**config.mk**
```make
export PLATFORM = asap7
export DESIGN_NAME = vga_sprite_pixel_gen
export DESIGN_NICKNAME = d
export VERILOG_FILES = /design/src/rtl/vga_pix_pkg.sv /design/src/rtl/vga_pix_wb_regs.sv /design/src/rtl/vga_sprite_pixel_gen.sv
export SDC_FILE = /design/constraint.sdc
export NUM_CORES = 1
export LEC_CHECK = 0
export BUFFER_PORTS_ARGS = -buffer_cell BUFx3_ASAP7_75t_R
export CORE_MARGIN = 1
export CORE_UTILIZATION = 56
export CORNER = TC
export CTS_CLUSTER_SIZE = 30
export DETAILED_ROUTE_END_ITERATION = 7
export PLACE_DENSITY = 0.88
export SLEW_MARGIN = 25
export SYNTH_ARGS = -nofsm -noshare
export SYNTH_HDL_FRONTEND = slang
export SYNTH_HIERARCHICAL = 1
export SYNTH_MINIMUM_KEEP_SIZE = 0
export SYNTH_SLANG_ARGS = --single-unit
export TNS_END_PERCENT = 30
```
**constraint.sdc**
```tcl
# times in ps, capacitances in fF
create_clock -name clk -period 460 [get_ports clk]
set_input_delay 23 -clock clk [delete_from_list [all_inputs] [get_ports clk]]
set_output_delay 23 -clock clk [all_outputs]
set_load 1 [all_outputs]
```
**src/rtl/vga_pix_pkg.sv**
```systemverilog
// Shared definitions for the VGA sprite pixel generator.
// Holds the register-map offsets, pixel/sprite sizes and CTRL bit positions
// used by the Wishbone register block and the pixel pipeline.
package vga_pix_pkg;

  localparam int RGB_W      = 8;
  localparam int SPR_SIZE   = 16;
  localparam int SPR_IDX_W  = $clog2(SPR_SIZE);
  localparam logic [SPR_IDX_W-1:0] SPR_IDX_MAX = SPR_IDX_W'(SPR_SIZE - 1);

  // Register offsets within the 256-byte window (adr[7:0]).
  localparam logic [7:0] REG_CTRL     = 8'h00;
  localparam logic [7:0] REG_BG       = 8'h04;
  localparam logic [7:0] REG_POS      = 8'h08;
  localparam logic [7:0] REG_SCOL     = 8'h0C;
  localparam logic [7:0] REG_FRAME    = 8'h10;
  localparam logic [7:0] REG_STATUS   = 8'h14;
  localparam logic [7:0] REG_BMP_BASE = 8'h40;

  // CTRL register bit indices.
  localparam int CTRL_W         = 2;
  localparam int CTRL_SPRITE_EN = 0;
  localparam int CTRL_TEST_MODE = 1;

endpackage

```
**src/rtl/vga_pix_wb_regs.sv**
```systemverilog
// Wishbone configuration slave for the sprite pixel generator.
// Decodes a 256-byte window at BASE_ADDR, returns a single-cycle registered
// ack, keeps pending (bus-visible) and active (pixel-visible) copies of
// CTRL/BG/POS/SCOL, the single-buffered 16x16 sprite bitmap and a frame
// counter. Active copies and the counter advance on the frame edge (first
// cycle v_sync reaches VSYNC_ACTIVE).
// Ports:
//   clk, rst_n                 clock, async active-low reset
//   cyc, stb, we, adr, dat     Wishbone request
//   dout, ack                  Wishbone response (dout is 0 outside ack)
//   v_sync                     raw v_sync from the timing controller
//   sprite_en, test_mode, bg, scol, spr_x, spr_y   active configuration
//   bmp                        sprite rows, bmp[row][15] is the leftmost pixel
module vga_pix_wb_regs
  import vga_pix_pkg::*;
#(
  parameter logic [31:0] BASE_ADDR    = 32'h3000_0100,
  parameter logic        VSYNC_ACTIVE = 1'b0,
  parameter int          COORD_W      = 12
) (
  input  logic                                clk,
  input  logic                                rst_n,
  input  logic                                cyc,
  input  logic                                stb,
  input  logic                                we,
  input  logic [31:0]                         adr,
  input  logic [31:0]                         dat,
  output logic [31:0]                         dout,
  output logic                                ack,
  input  logic                                v_sync,
  output logic                                sprite_en,
  output logic                                test_mode,
  output logic [RGB_W-1:0]                    bg,
  output logic [RGB_W-1:0]                    scol,
  output logic [COORD_W-1:0]                  spr_x,
  output logic [COORD_W-1:0]                  spr_y,
  output logic [SPR_SIZE-1:0][SPR_SIZE-1:0]   bmp
);

  logic                 sel;
  logic                 wr_en;
  logic [7:0]           offset;
  logic                 is_bmp;
  logic [SPR_IDX_W-1:0] bmp_idx;
  logic                 vs_act;
  logic                 vs_act_q;
  logic                 frame_edge;
  logic [31:0]          rdata;
  logic [15:0]          frame_cnt;
  logic                 unused_dat;

  logic [CTRL_W-1:0]    ctrl_pend;
  logic [RGB_W-1:0]     bg_pend;
  logic [RGB_W-1:0]     scol_pend;
  logic [COORD_W-1:0]   x_pend;
  logic [COORD_W-1:0]   y_pend;

  assign sel     = cyc & stb & (adr[31:8] == BASE_ADDR[31:8]);
  // The request is still held while ack is high, so the write lands then.
  assign wr_en   = sel & we & ack;
  assign offset  = adr[7:0];
  assign is_bmp  = (offset[7:6] == REG_BMP_BASE[7:6]) && (offset[1:0] == 2'b00);
  assign bmp_idx = offset[SPR_IDX_W+1:2];

  assign vs_act     = (v_sync == VSYNC_ACTIVE);
  assign frame_edge = vs_act & ~vs_act_q;

  // Not every data bit maps to a register field.
  assign unused_dat = ^dat;

  always_comb begin
    rdata = '0;
    if (is_bmp) begin
      rdata[SPR_SIZE-1:0] = bmp[bmp_idx];
    end else begin
      case (offset)
        REG_CTRL:   rdata[CTRL_W-1:0]   = ctrl_pend;
        REG_BG:     rdata[RGB_W-1:0]    = bg_pend;
        REG_POS: begin
          rdata[COORD_W-1:0]  = x_pend;
          rdata[16 +: COORD_W] = y_pend;
        end
        REG_SCOL:   rdata[RGB_W-1:0]    = scol_pend;
        REG_FRAME:  rdata[15:0]         = frame_cnt;
        REG_STATUS: rdata[0]            = vs_act;
        default:    rdata               = '0;
      endcase
    end
  end

  // Bus handshake: ack never repeats back-to-back, dout only valid with ack.
  always_ff @(posedge clk or negedge rst_n) begin
    if (!rst_n) begin
      ack  <= 1'b0;
      dout <= '0;
    end else begin
      ack  <= sel & ~ack;
      dout <= (sel & ~ack) ? rdata : '0;
    end
  end

  // Starting as "already active" keeps a low v_sync at reset release from
  // being counted as a frame edge.
  always_ff @(posedge clk or negedge rst_n) begin
    if (!rst_n) begin
      vs_act_q  <= 1'b1;
      frame_cnt <= '0;
    end else begin
      vs_act_q <= vs_act;
      if (frame_edge) frame_cnt <= frame_cnt + 16'd1;
    end
  end

  // Pending copies and bitmap take bus writes.
  always_ff @(posedge clk or negedge rst_n) begin
    if (!rst_n) begin
      ctrl_pend <= '0;
      bg_pend   <= '0;
      scol_pend <= '0;
      x_pend    <= '0;
      y_pend    <= '0;
      bmp       <= '0;
    end else if (wr_en) begin
      if (is_bmp) begin
        bmp[bmp_idx] <= dat[SPR_SIZE-1:0];
      end else begin
        case (offset)
          REG_CTRL: ctrl_pend <= dat[CTRL_W-1:0];
          REG_BG:   bg_pend   <= dat[RGB_W-1:0];
          REG_POS: begin
            x_pend <= dat[COORD_W-1:0];
            y_pend <= dat[16 +: COORD_W];
          end
          REG_SCOL: scol_pend <= dat[RGB_W-1:0];
          default: ;
        endcase
      end
    end
  end

  // Active copies sample the pending values as they stood before any write
  // committing on the same edge.
  always_ff @(posedge clk or negedge rst_n) begin
    if (!rst_n) begin
      sprite_en <= 1'b0;
      test_mode <= 1'b0;
      bg        <= '0;
      scol      <= '0;
      spr_x     <= '0;
      spr_y     <= '0;
    end else if (frame_edge) begin
      sprite_en <= ctrl_pend[CTRL_SPRITE_EN];
      test_mode <= ctrl_pend[CTRL_TEST_MODE];
      bg        <= bg_pend;
      scol      <= scol_pend;
      spr_x     <= x_pend;
      spr_y     <= y_pend;
    end
  end

endmodule

```
**src/rtl/vga_sprite_pixel_gen.sv**
```systemverilog
// VGA sprite pixel generator: turns the timing controller's row/column/
// display_enable/syncs into RGB332 pixels (background, one 16x16 monochrome
// sprite, or an XOR test pattern). Two-stage pipeline; syncs and DE are
// delayed alongside so everything leaves together two cycles after input.
// Ports:
//   clk, rst_n                 clock, async active-low reset
//   cyc, stb, we, adr, dat     Wishbone request
//   dout, ack                  Wishbone response
//   row, column                current pixel position
//   display_enable, h_sync, v_sync   timing controller qualifiers
//   rgb                        pixel {R[2:0],G[2:0],B[1:0]}
//   h_sync_o, v_sync_o, de_o   syncs/DE aligned with rgb
module vga_sprite_pixel_gen
  import vga_pix_pkg::*;
#(
  parameter logic [31:0] BASE_ADDR    = 32'h3000_0100,
  parameter logic        VSYNC_ACTIVE = 1'b0,
  parameter int          COORD_W      = 12
) (
  input  logic               clk,
  input  logic               rst_n,
  input  logic               cyc,
  input  logic               stb,
  input  logic               we,
  input  logic [31:0]        adr,
  input  logic [31:0]        dat,
  output logic [31:0]        dout,
  output logic               ack,
  input  logic [COORD_W-1:0] row,
  input  logic [COORD_W-1:0] column,
  input  logic               display_enable,
  input  logic               h_sync,
  input  logic               v_sync,
  output logic [RGB_W-1:0]   rgb,
  output logic               h_sync_o,
  output logic               v_sync_o,
  output logic               de_o
);

  logic                              sprite_en;
  logic                              test_mode;
  logic [RGB_W-1:0]                  bg;
  logic [RGB_W-1:0]                  scol;
  logic [COORD_W-1:0]                spr_x;
  logic [COORD_W-1:0]                spr_y;
  logic [SPR_SIZE-1:0][SPR_SIZE-1:0] bmp;

  logic [COORD_W-1:0]   dx;
  logic [COORD_W-1:0]   dy;
  logic                 hit;

  logic                 de_p1, hs_p1, vs_p1, hit_p1;
  logic [SPR_IDX_W-1:0] dx_p1, dy_p1;
  logic [RGB_W-1:0]     col_p1, row_p1;
  logic                 pix_bit;

  function automatic logic [RGB_W-1:0] pix_colour(
    input logic             de,
    input logic             tm,
    input logic             spr,
    input logic [RGB_W-1:0] pattern,
    input logic [RGB_W-1:0] bg_c,
    input logic [RGB_W-1:0] scol_c
  );
    if (!de)     return '0;
    else if (tm) return pattern;
    else if (spr) return scol_c;
    return bg_c;
  endfunction

  vga_pix_wb_regs #(
    .BASE_ADDR    (BASE_ADDR),
    .VSYNC_ACTIVE (VSYNC_ACTIVE),
    .COORD_W      (COORD_W)
  ) u_regs (
    .clk       (clk),
    .rst_n     (rst_n),
    .cyc       (cyc),
    .stb       (stb),
    .we        (we),
    .adr       (adr),
    .dat       (dat),
    .dout      (dout),
    .ack       (ack),
    .v_sync    (v_sync),
    .sprite_en (sprite_en),
    .test_mode (test_mode),
    .bg        (bg),
    .scol      (scol),
    .spr_x     (spr_x),
    .spr_y     (spr_y),
    .bmp       (bmp)
  );

  // Modulo subtraction: pixels left of / above the sprite wrap to large
  // offsets and fall outside the 16x16 window.
  assign dx  = column - spr_x;
  assign dy  = row - spr_y;
  assign hit = sprite_en & (dx < COORD_W'(SPR_SIZE)) & (dy < COORD_W'(SPR_SIZE));

  // ---- stage 1: sprite window test, capture qualifiers ----
  always_ff @(posedge clk or negedge rst_n) begin
    if (!rst_n) begin
      de_p1  <= 1'b0;
      hs_p1  <= 1'b0;
      vs_p1  <= 1'b0;
      hit_p1 <= 1'b0;
      dx_p1  <= '0;
      dy_p1  <= '0;
      col_p1 <= '0;
      row_p1 <= '0;
    end else begin
      de_p1  <= display_enable;
      hs_p1  <= h_sync;
      vs_p1  <= v_sync;
      hit_p1 <= hit;
      dx_p1  <= dx[SPR_IDX_W-1:0];
      dy_p1  <= dy[SPR_IDX_W-1:0];
      col_p1 <= column[RGB_W-1:0];
      row_p1 <= row[RGB_W-1:0];
    end
  end

  // MSB of each bitmap row is the leftmost pixel.
  assign pix_bit = bmp[dy_p1][SPR_IDX_MAX - dx_p1];

  // ---- stage 2: colour select, aligned sync/DE outputs ----
  always_ff @(posedge clk or negedge rst_n) begin
    if (!rst_n) begin
      rgb      <= '0;
      h_sync_o <= 1'b0;
      v_sync_o <= 1'b0;
      de_o     <= 1'b0;
    end else begin
      rgb      <= pix_colour(de_p1, test_mode, hit_p1 & pix_bit,
                             col_p1 ^ row_p1, bg, scol);
      h_sync_o <= hs_p1;
      v_sync_o <= vs_p1;
      de_o     <= de_p1;
    end
  end

endmodule

```
# --- Word-level counts from Yosys, hierarchy flattened ---
# Cells that the tools add are included.
op_classes:
  n_addsub: 4
  n_lt_le_gt_ge: 6
  eq_ne: 7
  mux: 25
  n_bitwise: 14
  n_reduce_logical: 9
ops:
  columns: ["operator", "n"]
  rows:
  - ["$bwmux 256", 1]
  - ["$bmux 16 s4", 2]
  - ["$demux 16 s4", 1]
  - ["$mux 16", 4]
  - ["$mux 8", 4]
  - ["$mux 28", 1]
  - ["$eq 24x22->1 const B", 1]
  - ["$lt 12x5->1 const B", 2]
  - ["$mux 12", 2]
  - ["$pmux 6 s4", 1]
  - ["$sub 12x12->12", 2]
  - ["$add 16x1->16 const B", 1]
  - ["$eq 8x4->1 const B", 2]
  - ["$eq 8x5->1 const B", 2]
  - ["$lt 4x5->1 const B", 3]
  - ["$reduce_and 3->1", 4]
  - ["$and 1x1->1", 9]
  - ["$eq 8x3->1 const B", 1]
  - ["$logic_not 8->1", 1]
  - ["$pmux 4 s2", 1]
  - ["$xor 8x8->8", 1]
  - ["$pmux 1 s6", 1]
  - ["$pmux 1 s5", 1]
  - ["$bmux 1 s4", 1]
  - ["9 further kinds", 16]
word_totals:
  register_bits: 429
  input_bits: 96
  output_inout_bits: 44

# --- Depth between registers and ports, before layout ---
# Gate-level depths: netlist of run 1.
depth:
  ltp_word: 9
  depth_mapped: 14
  mapped_depth_nobuf: 14

# --- Hierarchy ---
# The synthesis of run 1 kept the hierarchy.
by_module_without_submodules:
  columns: ["module", "n_inst", "cells_per_inst", "area_each_um2", "seq_area_each_um2"]
  rows:
  - ["vga_pix_wb_regs", 1, 2152, 296.761, 146.325]
  - ["vga_sprite_pixel_gen", 1, 873, 91.869, 14.784]

# --- Worst setup path after synthesis of run 1 ---
# Ideal clock, no wire load.
synth_path:
  path_kind: "reg2reg"
  startpoint: "register u_regs.spr_y[2]"
  endpoint: "register hit_p1"
  setup_ps: 22.2
  t_arrival_ps: 424.4
  path_slack_ps: 13.4
  stages_incl_launch_ff: 15
  cell_sequence: "DFFASRHQNx1 > INVx1 > INVx1 > OA21x2 > AOI221x1 > FAx1 > MAJx2 > OA21x2 > XNOR2x2 > OR3x1 > NAND2x1 > AND4x1 > AND4x1 > AND5x1 > AND4x1"
synth_between:
  elab_chain_len: 3
synth_lines:
  columns: ["element", "line", "rtl"]
  rows:
  - ["start, declared", "vga_pix_wb_regs.sv:36", "output logic [COORD_W-1:0] spr_y,"]
  - ["start signal, assigned", "vga_pix_wb_regs.sv:157", "spr_y <= y_pend;"]
  - ["$sub 12x12->12", "vga_sprite_pixel_gen.sv:98", "assign dy = row - spr_y;"]
  - ["$lt 12x5->1", "vga_sprite_pixel_gen.sv:99", "assign hit = sprite_en & (dx < COORD_W'(SPR_SIZE)) & (dy < COORD_W'(SPR_SIZE));"]
  - ["$and 1x1->1", "vga_sprite_pixel_gen.sv:99", null]
  - ["via hit", "vga_sprite_pixel_gen.sv:50", "logic hit;"]
  - ["end signal, assigned", "vga_sprite_pixel_gen.sv:116", "hit_p1 <= hit;"]
  - ["end, declared", "vga_sprite_pixel_gen.sv:52", "logic de_p1, hs_p1, vs_p1, hit_p1;"]
# The timed path passes the listed nets, and every way through them passes these cells.
# A chain may end at the register's enable or synchronous reset.

# --- Worst setup path after layout of run 1 ---
layout_path:
  startpoint: "register dy_p1[0]"
  endpoint: "register rgb[1]"
layout_between:
  elab_chain_len: 9
layout_lines:
  columns: ["element", "line", "rtl"]
  rows:
  - ["start, declared", "vga_sprite_pixel_gen.sv:53", "logic [SPR_IDX_W-1:0] dx_p1, dy_p1;"]
  - ["start signal, assigned", "vga_sprite_pixel_gen.sv:118", "dy_p1 <= dy[SPR_IDX_W-1:0];"]
  - ["$bmux 16 s4", "vga_sprite_pixel_gen.sv:125", "assign pix_bit = bmp[dy_p1][SPR_IDX_MAX - dx_p1];"]
  - ["$mux 16 (implied by the code)", "vga_sprite_pixel_gen.sv:125", null]
  - ["$bmux 1 s4", "vga_sprite_pixel_gen.sv:125", null]
  - ["$mux 1 (implied by the code)", "vga_sprite_pixel_gen.sv:125", null]
  - ["$and 1x1->1", "vga_sprite_pixel_gen.sv:135", "rgb <= pix_colour(de_p1, test_mode, hit_p1 & pix_bit,"]
  - ["$mux 1", "vga_sprite_pixel_gen.sv:67", "else if (spr) return scol_c;"]
  - ["$mux 1", "vga_sprite_pixel_gen.sv:66", "else if (tm) return pattern;"]
  - ["$mux 1", "vga_sprite_pixel_gen.sv:65", "if (!de) return '0;"]
  - ["$mux 8", "vga_sprite_pixel_gen.sv:68", "return bg_c;"]
  - ["end signal, assigned", "vga_sprite_pixel_gen.sv:135", null]
  - ["end, declared", "vga_sprite_pixel_gen.sv:34", "output logic [RGB_W-1:0] rgb,"]
# No other way between the ends. The select of a mux whose other input is x is not followed.

==> results.yml, run 1 <==
logic_synthesis:
  ys.flop_type: "DFFASRHQNx1"
  yosysSeqAreaShare_pct: 41.5
  synthArstFlopShare_pct: 100
  synthAdderAreaFrac_pct: 0.765
  synth_comb_area_leader: "compound AO/OA/AOI/OAI gates"
  synth_xor_area_share_pct: 2.27
  yosysWarningCount: 33
  syn_inst: 3025
  yosysUniqueCellTypes: 45
  synth-simple-area-share_pct: 16.7
  synth.avg_cell_area_um2: 0.128
  synth_area_um2: 389
  synth_compound_area_share_pct: 26.9
  ys_seq_elements: 425
worst_setup_path:
  crit_buf_inv: 2
  cp_common_cell: "OR3x1"
  timing_worst_setup_path_type: "reg -> reg"
  crit_path_end_kind: "flop"
  crit_path_cell_trace: "BUFx10, BUFx6f, NAND2x1, OA211x2, OR3x1, AND3x1, OR3x1, AO21x1, AOI21x1, AO21x2, AOI22x1, AO221x1"
  critPathRequiredTime_ps: 545
  arrival_ps: 537
  slowest_delay_ps: 59
  cp_top_family: "compound AO/OA/AOI/OAI gates"
  cp-start-kind: "flop"
  cpMaxStageDelayCell: "DFFASRHQNx1"
  path_max_fanout: 35
clock_network:
  clk_latency_ps: 99
  cts_tree: "built"
  cts_sinks: 425
  cts_root_buf: "BUFx8"
  numCtsBuffers: 24
  cts_max_path_buffers: 3
  clkSlewWorstSetupHoldPaths_ps: 19
  htree_levels: 1
worst_hold_path:
  hp-class: "in -> reg"
die:
  die_area_um2: 803
  core-area_um2: 689
  die_x_um: 28.3
  dieHeight_um: 28.3
  ioPinCount: 140
  rows: 97
  initial_core_util_pct: 56.4
place:
  hpwl_um: 6570
  portBuffers: 131
  gp_congestion: 0.619
final_layout:
  antenna_cells: 0
  nets: 3714
  area_growth_pct: 12.2
  final_cell_mix: "INVx1, DFFASRHQNx1, TIEHIx1"
  layout_commonest_cell: "INVx1"
  drive_above_1_share_pct: 32.4
sta:
  maxSlewViolCount: 0
  skew_ps: 11.3
  post-route-min-period_ps: 452
  setup_viol: 0
  hold_viol_final: 0
  fin_setup_tns_ps: 0
  max_freq_mhz: 2210
  rsz0062_at_grt: "no"
  period_share_pct: 98.3
  maxSlewHeadroom_pct: 6.42
  worst_slew_pin_slew_ps: 299
power:
  power_mw: 2.28
  ir_drop_mv: 3.76
  power_per_cell_area_nw_per_um2: 5220
  leakage_nw: 336
global_route:
  globalRouteOverflowTotal: 0
  grt_pass1_wl_um: 15400
  grt_usage_pct: 15.2
  grt_start_max_net_pins: 125
  grt_pass1_vias: 27400
route:
  drc: 0
  drt_iter0_markers: 1014
  drt-total-wl_um: 10500
  avgRoutedWirePerCell_um: 2.71
  viasPerCell: 8.19
  detail-route-antenna-nets: 0
  drtPass1Iterations: 6
  vias: 31700
outcome:
  status: "finished clean"
flow_run:
  cap_violations: 0
[flip-flops by register name, summed over array words and instances, names as in the netlist, 2 cells and up]
register	cells
u_regs/scol	8
u_regs/scol_pend	8
rgb	8
u_regs/dout	28
dx_p1	4
u_regs/y_pend	12
u_regs/frame_cnt	16
u_regs/bmp	256
u_regs/x_pend	12
dy_p1	4
row_p1	8
u_regs/spr_y	12
u_regs/spr_x	12
u_regs/ctrl_pend	2
u_regs/bg_pend	8
u_regs/bg	8
col_p1	8
[worst paths after layout]
check | from | endpoint | slack [ps] | cells after the start
max | dy_p1[0]$_DFF_PN0_ | rgb[1]$_DFF_PN0_ | 8 | 12
min | row[10] | hit_p1$_DFF_PN0_ | 3 | 5
max reg2reg | dy_p1[0]$_DFF_PN0_ | rgb[1]$_DFF_PN0_ | 8 | 12
min reg2reg | vs_p1$_DFF_PN0_ | v_sync_o$_DFF_PN0_ | 48 | 1
max in group asynchronous | rst_n | u_regs/bmp[187]$_DFFE_PN0P_ | 282 | 8
min in group asynchronous | rst_n | u_regs/frame_cnt[1]$_DFFE_PN0P_ | 6 | 6
[cell families (layout without fill, tap and decap cells)]
kind of cell | Yosys count | after routing
XOR/XNOR | 55 | 55
AO/OA/AOI/OAI | 998 | 998
other | 3 | 429
flip-flops | 425 | 425
adder cells (fa/ha/maj) | 21 | 21
buffers and inverters | 804 | 983
AND/OR/NAND/NOR | 719 | 719
[cells in the mapped netlist (all sizes together) (2+ instances only)]
master / number / area share [%]
AOI221: 4 / 0.21
OA211: 259 / 7.8
OR2: 19 / 0.43
DFFASRHQN: 425 / 41
OA22: 4 / 0.15
AND2: 43 / 0.97
NOR2: 33 / 0.74
AO32: 9 / 0.27
OR4: 33 / 0.93
NAND2: 282 / 6.3
XOR2: 22 / 0.91
AND5: 8 / 0.24
AND4: 59 / 1.5
AND3: 73 / 1.6
OR5: 4 / 0.12
MAJ: 18 / 0.61
AO221: 19 / 0.71
FA: 3 / 0.16
OAI21: 12 / 0.36
OA33: 12 / 0.45
TIEHI: 2 / 0.023
OR3: 162 / 3.6
BUF: 236 / 5.5
OA21: 315 / 8.3
OA222: 5 / 0.23
AO21: 340 / 7.7
INV: 568 / 6.4
XNOR2: 33 / 1.4
AOI22: 2 / 0.075
NOR3: 3 / 0.12
AOI21: 8 / 0.24
OA31: 3 / 0.17
[final cells by class]
type | count | area [µm²]
Fill cell | 3261 | 253
Multi-Input combinational cell | 1793 | 181
Sequential cell | 425 | 161
Timing Repair Buffer | 374 | 33.0
Inverter | 568 | 24.9
Tie cell | 429 | 18.8
Clock buffer | 34 | 9.04
Tap cell | 243 | 7.09
Clock inverter | 7 | 0.671
[what timing repair did]
item	CTS	global route
hold buffers	179	4
pin swaps	1	11
setup buffers	1	1
hold endpoints to repair	464	13
endpoints found under the setup margin	1	1
[routing by layer]
layer  track usage [%]  vias to the layer above  wire length, µm
M5                3.58                       28              421
M1                   -                    10900                -
M6                   0                        0               26
M7                   0                        -                0
M3                31.6                     3666             5190
M4                5.03                      404             2180
M2                34.5                    16700             2670
[worst register-to-register path, stage by stage (launching register included)]
cell	delay (ps)
DFFASRHQNx1	59
BUFx10	35
BUFx6f	52
NAND2x1	18
OA211x2	35
OR3x1	33
AND3x1	20
OR3x1	29
AO21x1	27
AOI21x1	14
AO21x2	35
AOI22x1	42
AO221x1	41
[power by group]
group | total (mW) | internal, mW | switching [mW]
clock | 0.819 | 0.419 | 0.400
sequential | 0.741 | 0.707 | 0.0333
combinational | 0.718 | 0.343 | 0.375
[per-stage QoR]
step / worst slack [ps] / hold WS [ps] / area, µm² / std cells / util, %
after floorplan: 13.4 / -3.67 / 407 / 3451 / -
after global placement: 6.76 / 27.0 / 411 / 3643 / 59.7
after detailed placement: 2.22 / 27.1 / 411 / 3643 / 59.7
after CTS: 0.261 / 0.213 / 434 / 3864 / 63.0
after global routing: 0.503 / 0.598 / 436 / 3873 / 63.3
final: 7.71 / 3.50 / 436 / 3873 / 63.3
Power figures use the tool's default switching activity.
==> run 2, diff against run 1 <==
- CORE_MARGIN: 1 -> 0.75
==> run 2 against run 1 <==
The flow now finishes with violations (max-slew violations). Cell area about the same. Non-clock buffer count shrank 5. Sequential power about the same. Fmax shrank 0.94%. First-iteration DRC count increased by 6.5%. Global-route usage is 0.76 points higher. Clock power is 4.0% higher. Worst setup slack got worse by 4.3 ps. Clock skew grew 0.21 ps. Die area is 3.5% lower. Critical path depth increased by 2. Final cell count is essentially flat. Critical path type unchanged.
==> results.yml, run 2 (synthesized netlist as in run 1, its figures left out) <==
global_route:
  grt_usage_pct: 16.0
  grt_pass1_wl_um: 15500
  grt_pass1_vias: 27600
  globalRouteOverflowTotal: 0
  grt_start_max_net_pins: 142
clock_network:
  numCtsBuffers: 24
  clk_latency_ps: 100
  cts_root_buf: "BUFx8"
  clkSlewWorstSetupHoldPaths_ps: 21
  cts_tree: "built"
  htree_levels: 1
  cts_max_path_buffers: 3
  cts_sinks: 425
final_layout:
  area_growth_pct: 12.1
  fin_area_um2: 436
  nets: 3709
  finalNonFillerCells: 3871
  reg_top3: "u_regs/bmp: 256 flops, u_regs/dout: 28 flops, u_regs/frame_cnt: 16 flops"
  drive_above_1_share_pct: 32.3
  top_register: "u_regs/bmp"
  largest_register_ffs: 256
  final_cell_mix: "INVx1, DFFASRHQNx1, TIEHIx1"
  layout_commonest_cell: "INVx1"
  antenna_cells: 0
sta:
  worst_slew_pin_slew_ps: 327
  skew_ps: 11.5
  hold_slack_ps: 2.48
  hold_viol_final: 0
  period_share_pct: 99.3
  post-route-min-period_ps: 457
  setup_viol: 0
  finalWorstSetupSlack_ps: 3.41
  max_freq_mhz: 2190
  maxSlewHeadroom_pct: -2.30
  maxSlewViolCount: 19
  rsz0062_at_grt: "yes"
worst_setup_path:
  cpMaxStageDelayCell: "DFFASRHQNx1"
  timing_worst_setup_path_type: "reg -> reg"
  cp-start-kind: "flop"
  slowest_delay_ps: 56
  path_max_fanout: 5
  crit_path_end_kind: "flop"
  crit_path_cell_trace: "INVx1, INVx2, OA21x2, AOI221x1, FAx1, MAJx2, OA21x2, XNOR2x2, OR3x1, NAND2x1, AND4x1, AND4x1, AND5x1, AND4x1"
  cp_common_cell: "AND4x1"
  arrival_ps: 533
  cp_top_family: "simple AND/OR/NAND/NOR gates"
  crit_buf_inv: 2
  critPathRequiredTime_ps: 536
power:
  leakage_nw: 334
  power_per_cell_area_nw_per_um2: 5310
  ir_drop_mv: 3.94
route:
  drt-m2-wl_um: 2660
  vias: 31800
  drtPass1Iterations: 4
  route.m3.wl_um: 5200
  drc: 0
  viasPerCell: 8.23
  wl_m4_um: 2210
  drt_iter0_markers: 1080
  detail-route-antenna-nets: 0
  drt-total-wl_um: 10500
  avgRoutedWirePerCell_um: 2.72
place:
  hpwl_um: 6560
  placed_area_um2: 411
  placedCellCount: 3642
  portBuffers: 131
  gp_congestion: 0.623
  dp_slack_ps: -1.12
die:
  die_area_um2: 775
  dieHeight_um: 27.8
  ioPinCount: 140
  rows: 97
  core-area_um2: 689
  die_x_um: 27.8
  initial_core_util_pct: 56.4
outcome:
  violations: "max-slew violations"
  status: "finished with violations"
worst_hold_path:
  hp-class: "in -> reg"
flow_run:
  cap_violations: 0
==> run 2: cell types whose count changed in the layout (fill, tap and decap cells not counted), sizes merged <==
cell	change
INV	+2
BUF	-6
CKINVDC	+2
==> run 2: final cells by class <==
| cell class | instances | area, µm² |
|---|---|---|
| clock buffer | 33 | 9.19 |
| clock inverter | 11 | 1.47 |
| fill | 3232 | 253 |
| inverter | 568 | 24.9 |
| multi-input combinational | 1793 | 181 |
| sequential | 425 | 161 |
| tap | 243 | 7.09 |
| tie | 429 | 18.8 |
| timing repair buffer | 369 | 31.7 |
==> run 2: final timing paths <==
check | from | endpoint | slack, ps | depth (start not counted)
min in group asynchronous | rst_n | u_regs/bmp[123]$_DFFE_PN0P_ | 15 | 6
worst min-delay path | dat[19] | u_regs/y_pend[3]$_DFFE_PN0P_ | 2 | 6
worst max register to register | u_regs/spr_y[2]$_DFFE_PN0P_ | hit_p1$_DFF_PN0_ | 3 | 14
worst max-delay path | u_regs/spr_y[2]$_DFFE_PN0P_ | hit_p1$_DFF_PN0_ | 3 | 14
worst min register to register | vs_p1$_DFF_PN0_ | v_sync_o$_DFF_PN0_ | 46 | 1
max in group asynchronous | rst_n | u_regs/vs_act_q$_DFF_PN1_ | 323 | 7
==> run 2: power by group <==
| part | leakage, nW | total, mW | switching (mW) | internal [mW] |
|---|---|---|---|---|
| clock | 15.7 | 0.852 | 0.417 | 0.435 |
| combinational | 255 | 0.720 | 0.378 | 0.342 |
| sequential | 63.4 | 0.740 | 0.0332 | 0.707 |
| total | 334 | 2.31 | 0.828 | 1.48 |
==> run 2: tightest hold or removal path, stage by stage <==
cell,delay [ps]
BUFx2,15
BUFx3,16
BUFx2,17
AND4x1,13
BUFx2,17
AO21x1,17
==> run 2: what timing repair did <==
item | 4_1_cts | 5_1_grt
endpoints found under the hold margin | 505 | 4
setup buffers | 2 | 3
pin swaps | 2 | 13
hold buffers | 176 | 3
cloned | 0 | 0
setup endpoints to repair | 1 | 9
==> run 2: per-layer routing <==
metal,up-vias,GRT usage [%],part of all wire (%)
M1,10900,-,-
M2,16700,35.9,25
M3,3757,33.3,49
M4,451,5.46,21
M5,31,3.55,4.1
M6,2,0.00810,0.27
M7,-,0.123,0.085
==> run 2: stage by stage <==
stage	total power [mW]	TNS (ps)	utilization [%]
global route	2.35	-11.4	63.2
CTS	2.27	0	63.1
finish	2.31	0	63.2
detailed placement	1.42	-1.12	59.6
floorplan	1.31	0	-
global placement	1.41	0	59.6
==> run 3, diff against run 2 <==
- SYNTH_HIERARCHICAL: 1 -> default
- SYNTH_MINIMUM_KEEP_SIZE: 0 -> default
==> run 3 against run 2 <==
The run ends with negative hold slack unresolved. Synthesized area shrank 5.0%. Worst setup slack worse by 1.5 ps. Combinational power is 45% lower. Sequential power up 5.8%. Highest routed layer is now M6.
==> results.yml, run 3 <==
outcome:
  status: "finished with violations"
  violations: "negative hold slack"
worst_setup_path:
  timing_worst_setup_path_type: "reg -> reg"
  startpoint: "dy_p1[0]$_DFF_PN0_"
  critPathRequiredTime_ps: 536
  reg2reg_depth: 13
  r2r_slack_ps: 2
  arrival_ps: 534
  timing.rr.end: "rgb[7]$_DFF_PN0_"
  path_max_fanout: 19
  cp-start-kind: "flop"
  crit_path_end_kind: "flop"
  worstReg2RegStart: "dy_p1[0]$_DFF_PN0_"
logic_synthesis:
  synth_compound_area_share_pct: 29.6
  synthAdderAreaFrac_pct: 0.628
  synth-simple-area-share_pct: 15.1
  syn_inst: 2708
  yosysSeqAreaShare_pct: 43.6
  ys_top_cells_by_count: "DFFASRHQNx1, OA21x2, NAND2x1, INVx1, AO21x1"
  synth_top_area_share_pct: 43.6
  synthArstFlopShare_pct: 100
  yosysWarningCount: 1
  synth_xor_area_share_pct: 2.39
  synth.avg_cell_area_um2: 0.136
  ys.flop_type: "DFFASRHQNx1"
  yosysUniqueCellTypes: 42
  synth_most_common_cell: "DFFASRHQNx1"
  synth_area_um2: 369
  synth.area.top_cells: "DFFASRHQNx1, OA21x2, OA211x2"
  synth_comb_area_leader: "compound AO/OA/AOI/OAI gates"
  ys_seq_elements: 425
  synth_top_area_cell: "DFFASRHQNx1"
die:
  rows: 94
  dieHeight_um: 27.2
  initial_core_util_pct: 56.7
  die_x_um: 27.2
  ioPinCount: 140
  core-area_um2: 651
  die_area_um2: 739
sta:
  max_freq_mhz: 2180
  worst_slew_pin_slew_ps: 224
  setup_viol: 0
  maxSlewHeadroom_pct: 30.1
  period_share_pct: 99.6
  hold_viol_final: 1
  hold_slack_ps: -0.676
  skew_ps: 14.6
  finalWorstSetupSlack_ps: 1.87
  maxSlewViolCount: 0
  post-route-min-period_ps: 458
final_layout:
  antenna_cells: 0
  largest_register_ffs: 256
  top_register: "u_regs.bmp"
  area_growth_pct: 15.4
  final_cell_mix: "DFFASRHQNx1, TIEHIx1, OA21x2"
  reg_top3: "u_regs.bmp: 256 flops, u_regs.dout: 28 flops, u_regs.frame_cnt: 16 flops"
  fill_cells: 2852
  nets: 3462
  drive_above_1_share_pct: 37.9
global_route:
  globalRouteOverflowTotal: 0
  grt_pass1_vias: 26600
  grt_usage_pct: 15.6
  grt_start_max_net_pins: 117
  grt_pass1_wl_um: 14600
clock_network:
  htree_levels: 1
  numCtsBuffers: 24
  clk_latency_ps: 103
  cts_root_buf: "BUFx8"
  cts_sinks: 425
  cts_max_path_buffers: 3
  clkSlewWorstSetupHoldPaths_ps: 22
  cts_tree: "built"
power:
  power_per_cell_area_nw_per_um2: 4720
  leakage_nw: 356
  ir_drop_mv: 4.23
place:
  gp_congestion: 0.601
  hpwl_um: 6190
  portBuffers: 131
  dp_slack_ps: 6.15
route:
  drt_iter0_markers: 1066
  detail-route-antenna-nets: 0
  viasPerCell: 8.12
  drt-total-wl_um: 9800
  avgRoutedWirePerCell_um: 2.71
  drtPass1Iterations: 6
  vias: 29400
  drc: 0
flow_run:
  cap_violations: 0
worst_hold_path:
  hp-class: "in -> async"
## run 3: changes by cell type in the layout (fill, tap and decap cells not counted), sizes merged, moves of 16 or more
cell | previous run | this run
INV | 577 | 312
NAND2 | 282 | 334
AND4 | 59 | 8
OAI22 | 0 | 16
AOI21 | 8 | 43
OA21 | 315 | 387
OR4 | 33 | 13
OR3 | 162 | 105
BUF | 402 | 476
AO21 | 340 | 276
## run 3: cell families (layout without fill, tap and decap cells)
| family | count (synthesis) | after routing |
|---|---|---|
| AND/OR/NAND/NOR | 628 | 628 |
| XOR/XNOR | 55 | 55 |
| other | 2 | 429 |
| AO/OA/AOI/OAI | 1039 | 1039 |
| flip-flops | 425 | 425 |
| adder cells (fa/ha/maj) | 16 | 16 |
| buffers and inverters | 543 | 789 |
## run 3: final cells by class
type / instances / area [µm²] / share of cell area, %
clock buffers: 34 / 9.27 / 2.18
clock inverters: 10 / 1.11 / 0.260
inverters: 303 / 13.3 / 3.12
multi-input cells: 1738 / 176 / 41.3
flip-flops and latches: 425 / 161 / 37.8
well taps: 236 / 6.88 / 1.61
tie cells: 429 / 18.8 / 4.40
repair buffers: 442 / 39.7 / 9.31
## run 3: how the worst max path moves through the flow
stage	cells after the start	slack [ps]	to
global route	13	-1	rgb[7]$_DFF_PN0_
CTS	10	3	rgb[7]$_DFF_PN0_
global placement	10	16	rgb[0]$_DFF_PN0_
floorplan	11	25	hit_p1$_DFF_PN0_
detailed placement	10	6	rgb[7]$_DFF_PN0_
finish	13	2	rgb[7]$_DFF_PN0_
## run 3: metrics by stage
step / TNS (ps) / total power [mW] / utilization [%] / cell area, µm² / instances
after detailed placement: 0 / 1.15 / 61.3 / 399 / 3369
after CTS: 0 / 1.99 / 65.1 / 424 / 3608
after global placement: 0 / 1.14 / 61.3 / 399 / 3369
after global routing: -1.37 / 2.05 / 65.5 / 426 / 3617
final: 0 / 2.01 / 65.5 / 426 / 3617
after floorplan: 0 / 1.06 / - / 388 / 3135
## run 3: power breakdown
part / leakage, nW / internal (mW) / total, mW / switching (mW)
Combinational: 271 / 0.175 / 0.393 / 0.218
Sequential: 68.8 / 0.750 / 0.783 / 0.0329
Clock: 15.6 / 0.436 / 0.837 / 0.401
Total: 356 / 1.36 / 2.01 / 0.652
## run 3: critical path, cell delays in order, from the launching register on
cell,delay (ps)
DFFASRHQNx1,60
BUFx6f,24
BUFx6f,28
BUFx3,24
BUFx6f,26
NAND2x1,11
OA211x2,37
OA21x2,24
OR3x1,32
AND3x1,19
OR5x1,54
AND4x2,38
AOI211x1,20
AO221x2,29
## run 3: per-layer routing
layer / track usage, % / wire length [µm] / vias up
M3: 34.3 / 5100 / 3176
M5: 3.07 / 319 / 6
M1: - / - / 10100
M7: 0 / 0 / -
M6: 0 / 5 / 0
M2: 34.4 / 2490 / 15800
M4: 4.39 / 1880 / 315
## run 3: what timing repair did
action                                  4_1_cts  5_1_grt
endpoints found under the setup margin        0        9
hold buffers                                195        0
setup buffers                                 0        5
endpoints found under the hold margin       504        0
